**src/rtl/vend_pkg.sv**
```systemverilog
// Shared types for the vend dispenser: FSM state encoding, request record, change limits.
// Latency: n/a (types and a pure combinational helper only).
// Backpressure: n/a.
package vend_pkg;

    localparam int CHG_W = 3;
    localparam logic [CHG_W-1:0] MAX_CHANGE = 3'd4;

    typedef enum logic [2:0] {
        ST_IDLE  = 3'd0,
        ST_SODA  = 3'd1,
        ST_EJECT = 3'd2,
        ST_WAITC = 3'd3,
        ST_FAULT = 3'd4
    } disp_state_e;

    typedef struct packed {
        logic [CHG_W-1:0] chg;
    } req_t;

    // Clamp an out-of-range change code to the largest legal nickel count.
    function automatic logic [CHG_W-1:0] sat_change(input logic [CHG_W-1:0] c);
        return (c > MAX_CHANGE) ? MAX_CHANGE : c;
    endfunction

endpackage

```
**src/rtl/vend_req_fifo.sv**
```systemverilog
// Generic synchronous FIFO, DEPTH entries of W bits, registered occupancy.
// Latency: a push is visible on pop_dat / !empty the cycle after it is written.
// Backpressure: push ignored when full unless a pop happens the same cycle; pop ignored when empty.
module vend_req_fifo #(
    parameter int DEPTH = 2,
    parameter int W     = 3
) (
    input  logic         clk_i,
    input  logic         rst_ni,
    input  logic         push,
    input  logic [W-1:0] push_dat,
    input  logic         pop,
    output logic [W-1:0] pop_dat,
    output logic         full,
    output logic         empty
);

    localparam int AW = (DEPTH > 1) ? $clog2(DEPTH) : 1;

    logic [W-1:0]  mem [DEPTH];
    logic [AW-1:0] wr_ptr;
    logic [AW-1:0] rd_ptr;
    logic [AW:0]   cnt;
    logic          push_ok;
    logic          pop_ok;

    assign full    = (cnt == (AW+1)'(DEPTH));
    assign empty   = (cnt == '0);
    assign pop_ok  = pop && !empty;
    assign push_ok = push && (!full || pop_ok);
    assign pop_dat = mem[rd_ptr];

    // Pointer and occupancy bookkeeping; pointers wrap naturally as DEPTH is a power of two.
    always_ff @(posedge clk_i or negedge rst_ni) begin
        if (!rst_ni) begin
            wr_ptr <= '0;
            rd_ptr <= '0;
            cnt    <= '0;
        end else begin
            if (push_ok) wr_ptr <= wr_ptr + AW'(1);
            if (pop_ok)  rd_ptr <= rd_ptr + AW'(1);
            case ({push_ok, pop_ok})
                2'b10:   cnt <= cnt + (AW+1)'(1);
                2'b01:   cnt <= cnt - (AW+1)'(1);
                default: cnt <= cnt;
            endcase
        end
    end

    // Storage needs no reset: occupancy alone decides what is valid.
    always_ff @(posedge clk_i) begin
        if (push_ok) mem[wr_ptr] <= push_dat;
    end

endmodule

```
**src/rtl/vend_dispenser.sv**
```systemverilog
// Dispenses a queued vend: runs the soda chute motor, then ejects owed nickels with sensor handshakes.
// Latency: soda_i to soda_motor_o is 2 cycles minimum (every request passes through the queue).
// Backpressure: none upstream; a request arriving with the queue full and no pop is dropped (overflow_o).
module vend_dispenser
    import vend_pkg::*;
#(
    parameter int QDEPTH      = 2,
    parameter int EJECT_CYC   = 4,
    parameter int TIMEOUT_CYC = 1000
) (
    input  logic             clk_i,
    input  logic             rst_ni,
    input  logic             soda_i,
    input  logic [CHG_W-1:0] change_i,
    input  logic             soda_done_i,
    input  logic             coin_done_i,
    output logic             soda_motor_o,
    output logic             nickel_eject_o,
    output logic             busy_o,
    output logic             overflow_o,
    output logic             bad_code_o,
    output logic             fault_o
);

    localparam int PW = $clog2(EJECT_CYC + 1);
    localparam int TW = $clog2(TIMEOUT_CYC + 1);

    disp_state_e      state;
    logic [PW-1:0]    pulse_cnt;
    logic [TW-1:0]    tmo_cnt;
    logic [CHG_W-1:0] nickels;

    req_t push_req;
    req_t pop_req;
    logic q_push;
    logic q_pop;
    logic q_full;
    logic q_empty;

    assign push_req.chg = sat_change(change_i);
    assign q_pop        = (state == ST_IDLE) && !q_empty;
    assign q_push       = soda_i && (!q_full || q_pop);
    assign busy_o       = ((state != ST_IDLE) && (state != ST_FAULT)) || !q_empty;

    vend_req_fifo #(
        .DEPTH (QDEPTH),
        .W     (CHG_W)
    ) u_req_fifo (
        .clk_i    (clk_i),
        .rst_ni   (rst_ni),
        .push     (q_push),
        .push_dat (push_req),
        .pop      (q_pop),
        .pop_dat  (pop_req),
        .full     (q_full),
        .empty    (q_empty)
    );

    // Sticky overflow on a dropped request, and a one-cycle flag for an out-of-range change code.
    always_ff @(posedge clk_i or negedge rst_ni) begin
        if (!rst_ni) begin
            overflow_o <= 1'b0;
            bad_code_o <= 1'b0;
        end else begin
            if (soda_i && q_full && !q_pop) overflow_o <= 1'b1;
            bad_code_o <= soda_i && (change_i > MAX_CHANGE);
        end
    end

    // Dispense FSM; actuator outputs are registered and change on the same edge as the state.
    always_ff @(posedge clk_i or negedge rst_ni) begin
        if (!rst_ni) begin
            state          <= ST_IDLE;
            pulse_cnt      <= '0;
            tmo_cnt        <= '0;
            nickels        <= '0;
            soda_motor_o   <= 1'b0;
            nickel_eject_o <= 1'b0;
            fault_o        <= 1'b0;
        end else begin
            case (state)
                ST_IDLE: begin
                    if (q_pop) begin
                        nickels      <= pop_req.chg;
                        tmo_cnt      <= '0;
                        soda_motor_o <= 1'b1;
                        state        <= ST_SODA;
                    end
                end
                ST_SODA: begin
                    if (soda_done_i) begin
                        soda_motor_o <= 1'b0;
                        tmo_cnt      <= '0;
                        if (nickels != '0) begin
                            pulse_cnt      <= '0;
                            nickel_eject_o <= 1'b1;
                            state          <= ST_EJECT;
                        end else begin
                            state <= ST_IDLE;
                        end
                    end else if (tmo_cnt == TW'(TIMEOUT_CYC - 1)) begin
                        soda_motor_o <= 1'b0;
                        fault_o      <= 1'b1;
                        state        <= ST_FAULT;
                    end else begin
                        tmo_cnt <= tmo_cnt + TW'(1);
                    end
                end
                ST_EJECT: begin
                    // Confirmations arriving while the solenoid is still pulsing are not counted.
                    if (pulse_cnt == PW'(EJECT_CYC - 1)) begin
                        nickel_eject_o <= 1'b0;
                        tmo_cnt        <= '0;
                        state          <= ST_WAITC;
                    end else begin
                        pulse_cnt <= pulse_cnt + PW'(1);
                    end
                end
                ST_WAITC: begin
                    if (coin_done_i) begin
                        nickels <= nickels - CHG_W'(1);
                        tmo_cnt <= '0;
                        if (nickels == CHG_W'(1)) begin
                            state <= ST_IDLE;
                        end else begin
                            pulse_cnt      <= '0;
                            nickel_eject_o <= 1'b1;
                            state          <= ST_EJECT;
                        end
                    end else if (tmo_cnt == TW'(TIMEOUT_CYC - 1)) begin
                        fault_o <= 1'b1;
                        state   <= ST_FAULT;
                    end else begin
                        tmo_cnt <= tmo_cnt + TW'(1);
                    end
                end
                ST_FAULT: begin
                    soda_motor_o   <= 1'b0;
                    nickel_eject_o <= 1'b0;
                    fault_o        <= 1'b1;
                end
                default: begin
                    state <= ST_IDLE;
                end
            endcase
        end
    end

endmodule

```
**config.mk**
```make
export PLATFORM = ihp-sg13g2
export DESIGN_NAME = vend_dispenser
export DESIGN_NICKNAME = d
export VERILOG_FILES = /design/src/rtl/vend_pkg.sv /design/src/rtl/vend_req_fifo.sv /design/src/rtl/vend_dispenser.sv
export SDC_FILE = /design/constraint.sdc
export NUM_CORES = 1
export LEC_CHECK = 0
export BUFFER_PORTS_ARGS = -buffer_cell sg13g2_buf_2
export CAP_MARGIN = 20
export CORE_ASPECT_RATIO = 1.4
export CORE_MARGIN = 24
export CORE_UTILIZATION = 54
export DETAILED_ROUTE_END_ITERATION = 10
export GPL_TIMING_DRIVEN = 1
export PLACE_DENSITY_LB_ADDON = 0.3
export SLEW_MARGIN = 20
export SYNTH_ARGS = -nofsm -noshare
export SYNTH_HDL_FRONTEND = slang
export SYNTH_SLANG_ARGS = --single-unit
```
**constraint.sdc**
```tcl
create_clock -name clk_i -period 0.9 [get_ports clk_i]
set_input_delay 0.18 -clock clk_i [delete_from_list [all_inputs] [get_ports clk_i]]
set_output_delay 0.18 -clock clk_i [all_outputs]
set_load 0.005 [all_outputs]
```
======== Word-level counts from Yosys, hierarchy flattened ========
Memory sizes are Yosys's and may differ from the RTL's.
Index checks and enable logic that the tools add are counted.
storage, ports and cells
  bits in registers ....................... 28
  bits in writable memories ............... 6
  input port bits ......................... 8
  output and inout port bits .............. 6
  logic and storage cells ................. 116
  memories ................................ 1
cells by class
  $add $sub $neg .......................... 7
  $lt $le $gt $ge ......................... 1
  eq/ne operators ......................... 21
  muxes and demuxes ....................... 41
  bitwise operators ....................... 1
  reductions and logical operators ........ 32
memories
  memory          depth  width  rd ports  clocked after memory_dff  wr ports  RTL line             text
  u_req_fifo.mem  2      3      1         0                         1         vend_req_fifo.sv:20  logic [W-1:0] mem [DEPTH];
operators by type and width
  operator                                             count
  two-way mux 10 bit                                   5
  one-hot mux 10 bit (4 select lines)                  1
  two-way mux 3 bit                                    13
  inequality test 2 bit, second input constant         9
  one-hot mux 3 bit (5 select lines)                   1
  AND reduction 3 bit                                  5
  nonzero test 3 bit                                   5
  two-way mux 1 bit                                    13
  AND reduction 6 bit                                  2
  adder 10 x 1 -> 10 bit, second input constant        1
  equality test 10 bit, second input constant          1
  equality test 3 x 2 -> 1 bit, second input constant  3
  one-hot mux 3 bit (3 select lines)                   1
  logical AND 1 bit                                    8
  nonzero test 4 bit                                   2
  equality test 3 x 1 -> 1 bit, second input constant  2
  inequality test 3 bit, second input constant         2
  one-hot mux 1 bit (3 select lines)                   2
  one-hot mux 3 bit (2 select lines)                   1
  equality test 2 bit, second input constant           2
  two-way mux 2 bit                                    2
  one-hot mux 1 bit (4 select lines)                   1
  one-hot mux 2 bit (2 select lines)                   1
  nonzero test 2 bit                                   2
  other kinds (13)                                     18

======== Longest topological paths before layout ========
Gate-level depths: netlist of the first run.
  word-level depth ........................ 8
  depth in mapped cells ................... 6
  gate-level depth less buffers ........... 4

======== Cells and area by module ========
From an unflattened synthesis of the first run, not the netlist that was laid out.
unflattened totals
  cell total of the unflattened synthesis .. 217
  area total of the unflattened synthesis .. 3510.7 µm²
by module, submodules not included
  module          instances  cells an instance  area each (µm²)  sequential area each (µm²)
  vend_dispenser  1          174                2607.2           1175.7
  vend_req_fifo   1          43                 903.5            489.9

======== Least setup slack after synthesis of the first run ========
OpenSTA, ideal clock, no wires.
  kind .................................... reg2reg
  start ................................... register state[1]
  end ..................................... register tmo_cnt[3]
  setup time .............................. 0.128 ns
  arrival time ............................ 0.851 ns
  data required time ...................... 0.772 ns
  path slack .............................. -0.079 ns
  cell stages (with the launch flop) ...... 7
  buffers on the path ..................... 2
  period minus slack after synthesis ...... 0.979 ns
  path through ............................ dfrbpq_1 buf_8 mux2_1 or2_1 buf_4 or4_1 o21ai_1
on the way
  longest elaborated chain between the ends .. 4
  elaborated cells on any way between the ends .. 10
  classes of those cells .................. eq/ne: 5; mux: 1; reduce/logical: 4
ends and longest elaborated chain
  what                             RTL line                                    text
  start, declared                  vend_dispenser.sv:28                        disp_state_e state;
  start signal, assigned           vend_dispenser.sv:73                        state <= ST_IDLE;
  start signal, assigned           vend_dispenser.sv:87                        state <= ST_SODA;
  start signal, assigned           vend_dispenser.sv:97                        state <= ST_EJECT;
  zero test 3 bit                  vend_dispenser.sv:41, vend_dispenser.sv:81
  logical AND 1 bit                vend_dispenser.sv:41                        assign q_pop = (state == ST_IDLE) && !q_empty;
  inequality test 2 bit (no line)  --
  AND reduction 3 bit (no line)    --
  end signal, assigned             vend_dispenser.sv:106                       tmo_cnt <= tmo_cnt + TW'(1);
  end signal, assigned             vend_dispenser.sv:134                       tmo_cnt <= tmo_cnt + TW'(1);
  end, declared                    vend_dispenser.sv:30                        logic [TW-1:0] tmo_cnt;
Parallel ways exist; a longest one is shown, timed or not.
A chain may end at the register's enable or synchronous reset.

======== Final worst setup path of the first run ========
  start ................................... register state[1]
  end ..................................... register tmo_cnt[1]
Same word-level chain as after synthesis.

==> results of run 1 <==
==> per-layer routing <==
metal | global-route usage, % | vias to the layer above
Metal5 | 0 | -
Metal4 | 0 | 0
Metal3 | 7.511 | 71
Metal2 | 17.72 | 860
Metal1 | - | 988
==> timing repair <==
action,in CTS,in global routing
setup buffers,10,13
pin swaps,23,19
resized for setup,24,20
endpoints found under the setup margin,30,33
==> worst paths after layout <==
path / from / endpoint / slack, ns / cells after the start
max reg2reg: state[1] / tmo_cnt[1] / -0.15 / 6
max: state[1] / tmo_cnt[1] / -0.15 / 6
min reg2reg: overflow_o / overflow_o / 0.29 / 1
max in group asynchronous: rst_ni / tmo_cnt[4] / 0.41 / 2
min: soda_i / bad_code_o / 0.15 / 2
min in group asynchronous: rst_ni / nickels[1] / 0.22 / 1
==> cell type report <==
class                   instances  area (um^2)
clock inverters                 6        32.66
clock buffers                   9        130.6
multi-input cells             155         1736
repair buffers                101        916.3
fillers                       272         1591
flip-flops and latches         34         1673
inverters                      11        59.88
tie cells                       6        43.55
==> registers in the layout (all words and copies together), names as in the netlist, 2 cells and up <==
name / cells
nickels: 3
pulse_cnt: 3
state: 3
tmo_cnt: 10
u_req_fifo.cnt: 2
u_req_fifo.mem: 6
==> cell usage after synthesis, types with 2 or more instances <==
cell type / n
or2_1: 8
nor2_2: 2
nor3_1: 7
and3_1: 5
xnor2_1: 3
nand3_1: 17
a221oi_1: 3
a22oi_1: 3
nor2_1: 9
nand2b_1: 10
buf_8: 4
and2_1: 6
nand3b_1: 3
or4_1: 4
mux2_1: 12
dfrbpq_1: 34
nand2_1: 9
buf_1: 2
nand4_1: 4
o21ai_1: 20
nor2b_1: 6
a21o_1: 6
inv_1: 11
buf_2: 2
a21oi_1: 9
or3_1: 3
and4_1: 2
==> stage by stage <==
step	area (um^2)	total power [uW]
5_1_grt	4592	6720
2_1_floorplan	3560	4406
3_3_place_gp	4082	5055
6_report	4592	6338
3_5_place_dp	4082	5106
4_1_cts	4418	6079
==> worst max-delay path, delay by kind of cell, from the launching register on <==
family,cells,cell delay (ns)
AOI/OAI and AO/OA,1,0.10
buffers and inverters,2,0.17
DFF,1,0.22
muxes,1,0.20
and+or+nand+nor,2,0.25
==> kinds of logic (layout without fill, tap and decap cells) <==
logic type      count (synthesis)  in the layout  share of synthesized area [%]
simple gates                   99             99                          27.38
compound gates                 41             41                          11.83
flops                          34             34                          47.42
buf+inv                        20            127                          5.734
mux                            12             12                          6.199
xor+xnor                        3              3                          1.240
other cells                     1              6                         0.2066
==> report_power, final <==
part | internal, uW | switching, uW | total [uW]
logic | 1430 | 1240 | 2670
clock network | 385 | 357 | 743
registers | 2720 | 205 | 2920
==> results.sh, run 1 <==
export IMPL_drive_gt1_share_pct=24.22
export IMPL_synthCells=210
export IMPL_clkSlewWorstSetupHoldPaths_ns=0.04
export IMPL_place_gp_congestion=0.4795
export IMPL_stdcell_count=322
export IMPL_grt_usage_pct=5.925
export IMPL_ctsLongestPathBuffers=2
export IMPL_synth_area_top_cells="dfrbpq_1, mux2_1, o21ai_1, nand3_1, buf_8"
export IMPL_postCtsHoldBufs=0
export IMPL_grt_max_degree=9
export IMPL_drt_initial_drc_count=208
export IMPL_slew_violations=0
export IMPL_synth_top_area_share_pct=47.42
export IMPL_syn_area_per_cell_um2=16.73
export IMPL_cp_common_cell="buf_1"
export IMPL_htree_num_levels=3
export IMPL_critPathMaxFanout=6
export IMPL_synth_seq_cells=34
export IMPL_power_density_nw_per_um2=1380
export IMPL_grt_pass1_wl_um=10860
export IMPL_coreArea_um2=6183
export IMPL_first_global_vias=1823
export IMPL_setup_violations=26
export IMPL_cts_root_buf="buf_4"
export IMPL_fin_crit_sh_pct=116.9
export IMPL_topRoutingLayerUsed="Metal4"
export IMPL_hold_viol=0
export IMPL_yosysSeqAreaShare_pct=47.42
export IMPL_ant_nets=0
export IMPL_start_util_pct=56.81
export IMPL_wire_per_inst_um=21.53
export IMPL_worstSetupStartpointType="flop"
export IMPL_fin_tns_setup_ns=-1.719
export IMPL_final_common_cell="buf_1"
export IMPL_slowest_delay_ns=0.22
export IMPL_synth_area_um2=3513
export IMPL_insertion_delay_ns=0.22
export IMPL_nNetsFinal=326
export IMPL_hold_path_class="in -> reg"
export IMPL_post_route_drc_count=0
export IMPL_tap_cells=0
export IMPL_metal4_length_um=471
export IMPL_wl_metal2_um=4015
export IMPL_place_ws_ns=-0.1112
export IMPL_dp_hpwl_um=4901
export IMPL_ir_drop_mv=12.51
export IMPL_globalRouteOverflowTotal=0
export IMPL_area_growth_pct=30.73
export IMPL_dieWidth_um=116.2
export IMPL_cts_sink_count=34
export IMPL_drv_fanout=0
export IMPL_rsz0062_at_grt="true"
export IMPL_tightest_slew_ns=0.2250
export IMPL_dr_pass1_iters=4
export IMPL_skew_ns=0.003342
export IMPL_synth_top_area_cell="dfrbpq_1"
export IMPL_whs_ns=0.1457
export IMPL_worstSetupPathType="reg -> reg"
export IMPL_synth_flop_cell="dfrbpq_1"
export IMPL_numPlacedInstances=286
export IMPL_p_leak_uw=0.1312
export IMPL_end_kind="flop"
export IMPL_vias=1919
export IMPL_fin_crit_ns=1.052
export IMPL_crit_arrival_ns=1.16
export IMPL_crit_required_ns=1.01
export IMPL_cts_made_buffers=9
export IMPL_synth_warnings=1
export IMPL_viasPerCell=5.960
export IMPL_core_rowCount=24
export IMPL_yosysUniqueCellTypes=33
export IMPL_violations="setup timing"
export IMPL_slowest_stage="dfrbpq_2"
export IMPL_die_y_um=143.4
export IMPL_diodes=0
export IMPL_antenna_found_initial=0
export IMPL_fin_util_pct=74.27
export IMPL_status="finished with violations"
export IMPL_worst_slack_ns=-0.1521
export IMPL_io_pin_count=14
export IMPL_worstPathCellList="mux2_1 > buf_1 > buf_1 > nor3_1 > or3_1 > a21o_1"
export IMPL_slew_limit_headroom_pct=91.03
export IMPL_layout_common_cells="buf_1, dfrbpq_1, buf_2, o21ai_1"
export IMPL_cts_tree="done"
export IMPL_io_buffers=13
export IMPL_wirelength_um=6932
export IMPL_dieArea_um2=16660
export IMPL_cap_violations=0
export IMPL_wl_metal3_um=2446
export IMPL_fmax_mhz=950.5
No activity file was read; power rests on OpenSTA's default activity.
==> run 2: changes to the inputs <==
CORE_MARGIN = not set   (was 24)
==> run 2 against run 1 <==
The run still ends with setup timing unresolved. Sequential cell count unchanged. Count of clock-buffer cells in the layout unchanged. Final area down 3.8%. Clock power up 1%. Core utilization down 2.3 points. Routed wire length down 7.3%. Clock skew up 0.0035 ns. Non-clock buffer count down 8. Critical path type is now reg -> out.
==> results.sh, run 2 (synthesis gave the netlist of run 1 again) <==
export IMPL_status="finished with violations"
export IMPL_violations="setup timing"
export IMPL_area_growth_pct=25.83
export IMPL_power_density_nw_per_um2=1376
export IMPL_viasPerCell=5.873
export IMPL_insertion_delay_ns=0.23
export IMPL_cap_violations=0
export IMPL_grt_usage_pct=7.050
export IMPL_clkSlewWorstSetupHoldPaths_ns=0.04
export IMPL_top_register="tmo_cnt"
export IMPL_final_seq_area_um2=1675
export IMPL_first_global_vias=1776
export IMPL_dieWidth_um=103.2
export IMPL_globalRouteOverflowTotal=0
export IMPL_worstPathCellList="buf_1 > or4_1 > buf_1 > buf_2"
export IMPL_reg_top3="tmo_cnt: 10 flops, u_req_fifo.mem: 6 flops"
export IMPL_place_gp_congestion=0.4881
export IMPL_post_route_drc_count=0
export IMPL_fin_area_um2=4420
export IMPL_antenna_found_initial=0
export IMPL_grt_pass1_wl_um=10600
export IMPL_critical_path_top_delay_family="buffers and inverters"
export IMPL_dieArea_um2=13460
export IMPL_worst_slack_ns=-0.1347
export IMPL_start_util_pct=57.21
export IMPL_ctsLongestPathBuffers=2
export IMPL_cp_common_cell="buf_1"
export IMPL_largest_reg_flops=10
export IMPL_p_leak_uw=0.1321
export IMPL_fin_crit_ns=1.035
export IMPL_slowest_stage="or4_1"
export IMPL_drive_gt1_share_pct=22.61
export IMPL_min_path_cells=2
export IMPL_crit_arrival_ns=0.85
export IMPL_io_buffers=13
export IMPL_ff2ff_setup_slack_ns=-0.11
export IMPL_slew_violations=0
export IMPL_cts_root_buf="buf_4"
export IMPL_worstSetupPathType="reg -> out"
export IMPL_setup_violations=32
export IMPL_final_common_cell="buf_1"
export IMPL_htree_num_levels=3
export IMPL_dpl_cell_area_um2=3964
export IMPL_cts_made_buffers=9
export IMPL_stdcell_count=314
export IMPL_die_y_um=130.4
export IMPL_ant_nets=0
export IMPL_fmax_mhz=966.5
export IMPL_skew_ns=0.006832
export IMPL_vias=1844
export IMPL_dp_hpwl_um=4455
export IMPL_multiInputGateArea_um2=1707
export IMPL_numPlacedInstances=277
export IMPL_hold_viol=0
export IMPL_drt_initial_drc_count=187
export IMPL_drv_fanout=0
export IMPL_tightest_slew_ns=0.2026
export IMPL_hold_path_class="in -> reg"
export IMPL_core_rowCount=24
export IMPL_path_depth=4
export IMPL_cts_sink_count=34
export IMPL_io_pin_count=14
export IMPL_end_kind="output pin"
export IMPL_dr_pass1_iters=4
export IMPL_diodes=0
export IMPL_critPathMaxFanout=2
export IMPL_layout_common_cells="buf_1, buf_2, dfrbpq_1, o21ai_1"
export IMPL_cts_tree="done"
export IMPL_crit_required_ns=0.72
export IMPL_tap_cells=0
export IMPL_wire_per_inst_um=20.46
export IMPL_r2r_cells=6
export IMPL_path_buf_inv=3
export IMPL_worstSetupStartpointType="flop"
export IMPL_coreArea_um2=6140
export IMPL_slowest_delay_ns=0.21
export IMPL_ir_drop_mv=18.26
export IMPL_fin_util_pct=71.99
export IMPL_wirelength_um=6425
export IMPL_total_power_uw=6081
export IMPL_place_ws_ns=-0.1058
export IMPL_rsz0062_at_grt="true"
export IMPL_grt_max_degree=9
export IMPL_nFillCells=295
export IMPL_fin_crit_sh_pct=115.0
export IMPL_slew_limit_headroom_pct=91.92
export IMPL_nNetsFinal=318
-- run 2: cell types whose count changed in the layout (fill, tap and decap cells not counted), sizes merged --
cell  before  now
buf      110  102
-- run 2: layout make-up --
class,instances,share of cell area (%)
Clock buffer,9,2.956
Inverter,11,1.355
Sequential cell,34,37.89
Clock inverter,6,0.7389
Timing Repair Buffer,93,17.45
Tie cell,6,0.9852
Multi-Input combinational cell,155,38.63
-- run 2: per-stage QoR --
| step | setup TNS [ns] | hold WS [ns] |
|---|---|---|
| global route | -4.608 | 0.1311 |
| floorplan | -0.4133 | 0.2700 |
| CTS | -2.129 | 0.1353 |
| finish | -2.619 | 0.1465 |
| detailed placement | -1.325 | 0.2816 |
| global placement | -0.9104 | 0.2858 |
-- run 2: final timing paths --
check | startpoint | endpoint
setup / recovery | state[0] | busy_o
hold / removal | soda_i | bad_code_o
setup reg to reg | state[1] | tmo_cnt[6]
hold reg to reg | overflow_o | overflow_o
max in group asynchronous | rst_ni | pulse_cnt[0]
min in group asynchronous | rst_ni | state[2]
-- run 2: power breakdown --
| part | switching, uW | internal, uW |
|---|---|---|
| logic | 1160 | 1250 |
| registers | 197 | 2720 |
| clock network | 365 | 386 |
-- run 2: routing by layer --
metal / vias to the layer above / part of all wire [%] / routed length, um / GRT usage (%)
Metal5: - / 0.37 / 24 / 0
Metal3: 58 / 37 / 2409 / 9.724
Metal1: 967 / - / - / -
Metal4: 2 / 6.1 / 390 / 0
Metal2: 817 / 56 / 3600 / 19.74
-- run 2: timing repair --
item	CTS	global route
hold buffers	0	0
resized for setup	16	17
endpoints found under the setup margin	29	34
pin swaps	18	13
setup buffers	18	5
==> run 3: changes to the inputs <==
SYNTH_HIERARCHICAL = 1   (was not set)
==> run 3 against run 2 <==
The flow still finishes with violations (setup timing). Maximum frequency down 5.7%. Global-route usage up 0.12 points. Setup slack worse by 0.063 ns. Clock skew about the same. Count of clock-buffer cells in the layout up 1. Synthesized cell count up 3.3%. Cell count up 1.6%. Sequential share of layout area down 1.3 points.
==> results.sh, run 3 <==
export IMPL_fin_area_um2=4585
export IMPL_synthCells=217
export IMPL_status="finished with violations"
export IMPL_drv_fanout=0
export IMPL_synth_seq_cells=34
export IMPL_fmax_mhz=911.1
export IMPL_internal_power_uw=3037
export IMPL_critPathMaxFanout=3
export IMPL_r2r_cells=8
export IMPL_cts_made_buffers=9
export IMPL_post_route_drc_count=0
export IMPL_globalRouteOverflowTotal=0
export IMPL_cts_root_buf="buf_4"
export IMPL_min_to="bad_code_o"
export IMPL_drt_initial_drc_count=175
export IMPL_tightest_slew_ns=0.2115
export IMPL_nNetsFinal=322
export IMPL_synth_area_um2=3511
export IMPL_fin_crit_ns=1.098
export IMPL_synth_area_top_cells="dfrbpq_1, o21ai_1, mux2_1, a21oi_1, inv_1"
export IMPL_synth_top_area_share_pct=47.44
export IMPL_yosysUniqueCellTypes=33
export IMPL_io_buffers=13
export IMPL_p_sw_uw=761.8
export IMPL_yosysSeqAreaShare_pct=47.44
export IMPL_grt_max_degree=9
export IMPL_reg2reg_to="u_req_fifo/mem[1][1]"
export IMPL_crit_required_ns=1.01
export IMPL_fin_crit_sh_pct=122.0
export IMPL_insertion_delay_ns=0.23
export IMPL_grt_usage_pct=7.165
export IMPL_rsz0062_at_grt="true"
export IMPL_place_ws_ns=-0.2566
export IMPL_tap_cells=0
export IMPL_worstSetupStartpointType="flop"
export IMPL_ctsLongestPathBuffers=2
export IMPL_viasPerCell=5.950
export IMPL_wire_per_inst_um=20.75
export IMPL_cts_sink_count=34
export IMPL_ant_nets=0
export IMPL_dpl_cell_area_um2=4111
export IMPL_coreArea_um2=6140
export IMPL_place_gp_congestion=0.5076
export IMPL_yosys_top_cells_count="dfrbpq_1, o21ai_1, inv_1"
export IMPL_cap_violations=0
export IMPL_drive_gt1_share_pct=26.02
export IMPL_dieArea_um2=13450
export IMPL_final_common_cell="buf_1"
export IMPL_dp_hpwl_um=4749
export IMPL_area_growth_pct=30.59
export IMPL_p_comb_share_pct=18.3
export IMPL_hold_path_class="in -> reg"
export IMPL_htree_num_levels=3
export IMPL_top_register="tmo_cnt"
export IMPL_diodes=0
export IMPL_reg_top3="tmo_cnt: 10 flops, u_req_fifo/mem: 6 flops"
export IMPL_hold_viol=0
export IMPL_ff2ff_setup_slack_ns=-0.20
export IMPL_synth_flop_cell="dfrbpq_1"
export IMPL_antenna_found_initial=0
export IMPL_cts_tree="done"
export IMPL_slew_violations=0
export IMPL_dieWidth_um=103.1
export IMPL_hp_start="change_i[2]"
export IMPL_skew_ns=0.006781
export IMPL_pwr_share_seq_pct=61.5
export IMPL_worst_slack_ns=-0.1976
export IMPL_p_leak_uw=0.1288
export IMPL_synth_top_area_cell="dfrbpq_1"
export IMPL_die_y_um=130.4
export IMPL_postCtsHoldBufs=0
export IMPL_p_clk_share_pct=20.3
export IMPL_layout_common_cells="buf_1, dfrbpq_1, buf_2, inv_1, o21ai_1"
export IMPL_first_global_vias=1744
export IMPL_crit_arrival_ns=1.21
export IMPL_io_pin_count=14
export IMPL_end_kind="flop"
export IMPL_violations="setup timing"
export IMPL_grt_pass1_wl_um=10510
export IMPL_core_rowCount=24
export IMPL_post_synth_top_count_cell="dfrbpq_1"
export IMPL_min_path_cells=3
export IMPL_r2r_start="u_req_fifo/cnt[0]"
export IMPL_fin_tns_setup_ns=-4.318
export IMPL_vias=1898
export IMPL_syn_area_per_cell_um2=16.18
export IMPL_clkSlewWorstSetupHoldPaths_ns=0.04
export IMPL_dr_pass1_iters=4
export IMPL_wirelength_um=6618
export IMPL_worstSetupPathType="reg -> reg"
export IMPL_ir_drop_mv=10.92
export IMPL_synth_warnings=4
export IMPL_slew_limit_headroom_pct=91.57
export IMPL_largest_reg_flops=10
export IMPL_power_density_nw_per_um2=828.5
export IMPL_start_util_pct=57.18
export IMPL_setup_violations=32
export IMPL_swShare_pct=20.06
run 3: cell count changes after synthesis, sizes merged, moves of 4 or more:
cell,previous run,this run
a21oi,9,13
nand4,4,10
or2,9,5
inv,11,20
nand3,17,5
o21ai,20,24
a221oi,3,7
run 3: how the worst max path moves through the flow:
| stage | cells after the start | end | start |
|---|---|---|---|
| after floorplan | 8 | u_req_fifo/mem[0][0] | u_req_fifo/cnt[1] |
| after global placement | 8 | u_req_fifo/cnt[1] | u_req_fifo/cnt[0] |
| after detailed placement | 8 | u_req_fifo/cnt[1] | u_req_fifo/cnt[1] |
| after CTS | 7 | u_req_fifo/mem[0][2] | u_req_fifo/cnt[1] |
| after global routing | 8 | u_req_fifo/mem[1][1] | u_req_fifo/cnt[0] |
| final | 8 | u_req_fifo/mem[1][1] | u_req_fifo/cnt[0] |
run 3: cells by family after synthesis:
kind of cell / synth area share [%]
buf+inv: 6.615
mux: 5.685
compound gates: 15.14
other cells: 0.2067
flops: 47.44
simple gates: 23.67
xor+xnor: 1.240
run 3: power by group through the flow:
stage | Clock [uW] | Sequential [uW] | Combinational [uW]
finish | 770 | 2340 | 693
global route | 864 | 2350 | 761
CTS | 787 | 2340 | 635
detailed placement | 0 | 2360 | 614
global placement | 0 | 2350 | 586
floorplan | 0 | 2350 | 435
run 3: layer usage:
| layer | vias up | global-route usage [%] | routed length [um] |
|---|---|---|---|
| Metal5 | - | 0 | 0 |
| Metal1 | 993 | - | - |
| Metal3 | 87 | 8.599 | 2309 |
| Metal2 | 818 | 21.74 | 3839 |
| Metal4 | 0 | 0.03557 | 469 |
run 3: area by class of cell:
| cell class | instances | area [um^2] |
|---|---|---|
| multi-input cells | 152 | 1718 |
| clock inverters | 6 | 32.66 |
| fillers | 273 | 1555 |
| tie cells | 6 | 43.55 |
| repair buffers | 91 | 863.7 |
| clock buffers | 10 | 137.9 |
| inverters | 20 | 112.5 |
| flip-flops and latches | 34 | 1677 |
run 3: repair_timing:
action | in CTS | in global routing
setup buffers | 7 | 9
pin swaps | 19 | 13
cloned | 0 | 0
gates resized for setup | 22 | 19
endpoints found under the setup margin | 33 | 33
run 3: per-stage QoR:
| step | std cells | hold slack, ns | total power, uW | util (%) |
|---|---|---|---|---|
| final | 319 | 0.1318 | 3798 | 74.67 |
| after global placement | 287 | 0.2714 | 2940 | 66.96 |
| after global routing | 319 | 0.1278 | 3979 | 74.67 |
| after detailed placement | 287 | 0.2895 | 2978 | 66.96 |
| after CTS | 310 | 0.1257 | 3759 | 72.43 |
| after floorplan | 222 | 0.2600 | 2786 | - |
run 3: worst max-delay path: stages (launching register included):
cell and delay (ns):
dfrbpq_2 0.19, buf_2 0.08, nand2b_2 0.11, inv_2 0.03, nand2b_1 0.07, and2_2 0.12
and2_1 0.08, o21ai_1 0.09, mux2_1 0.21
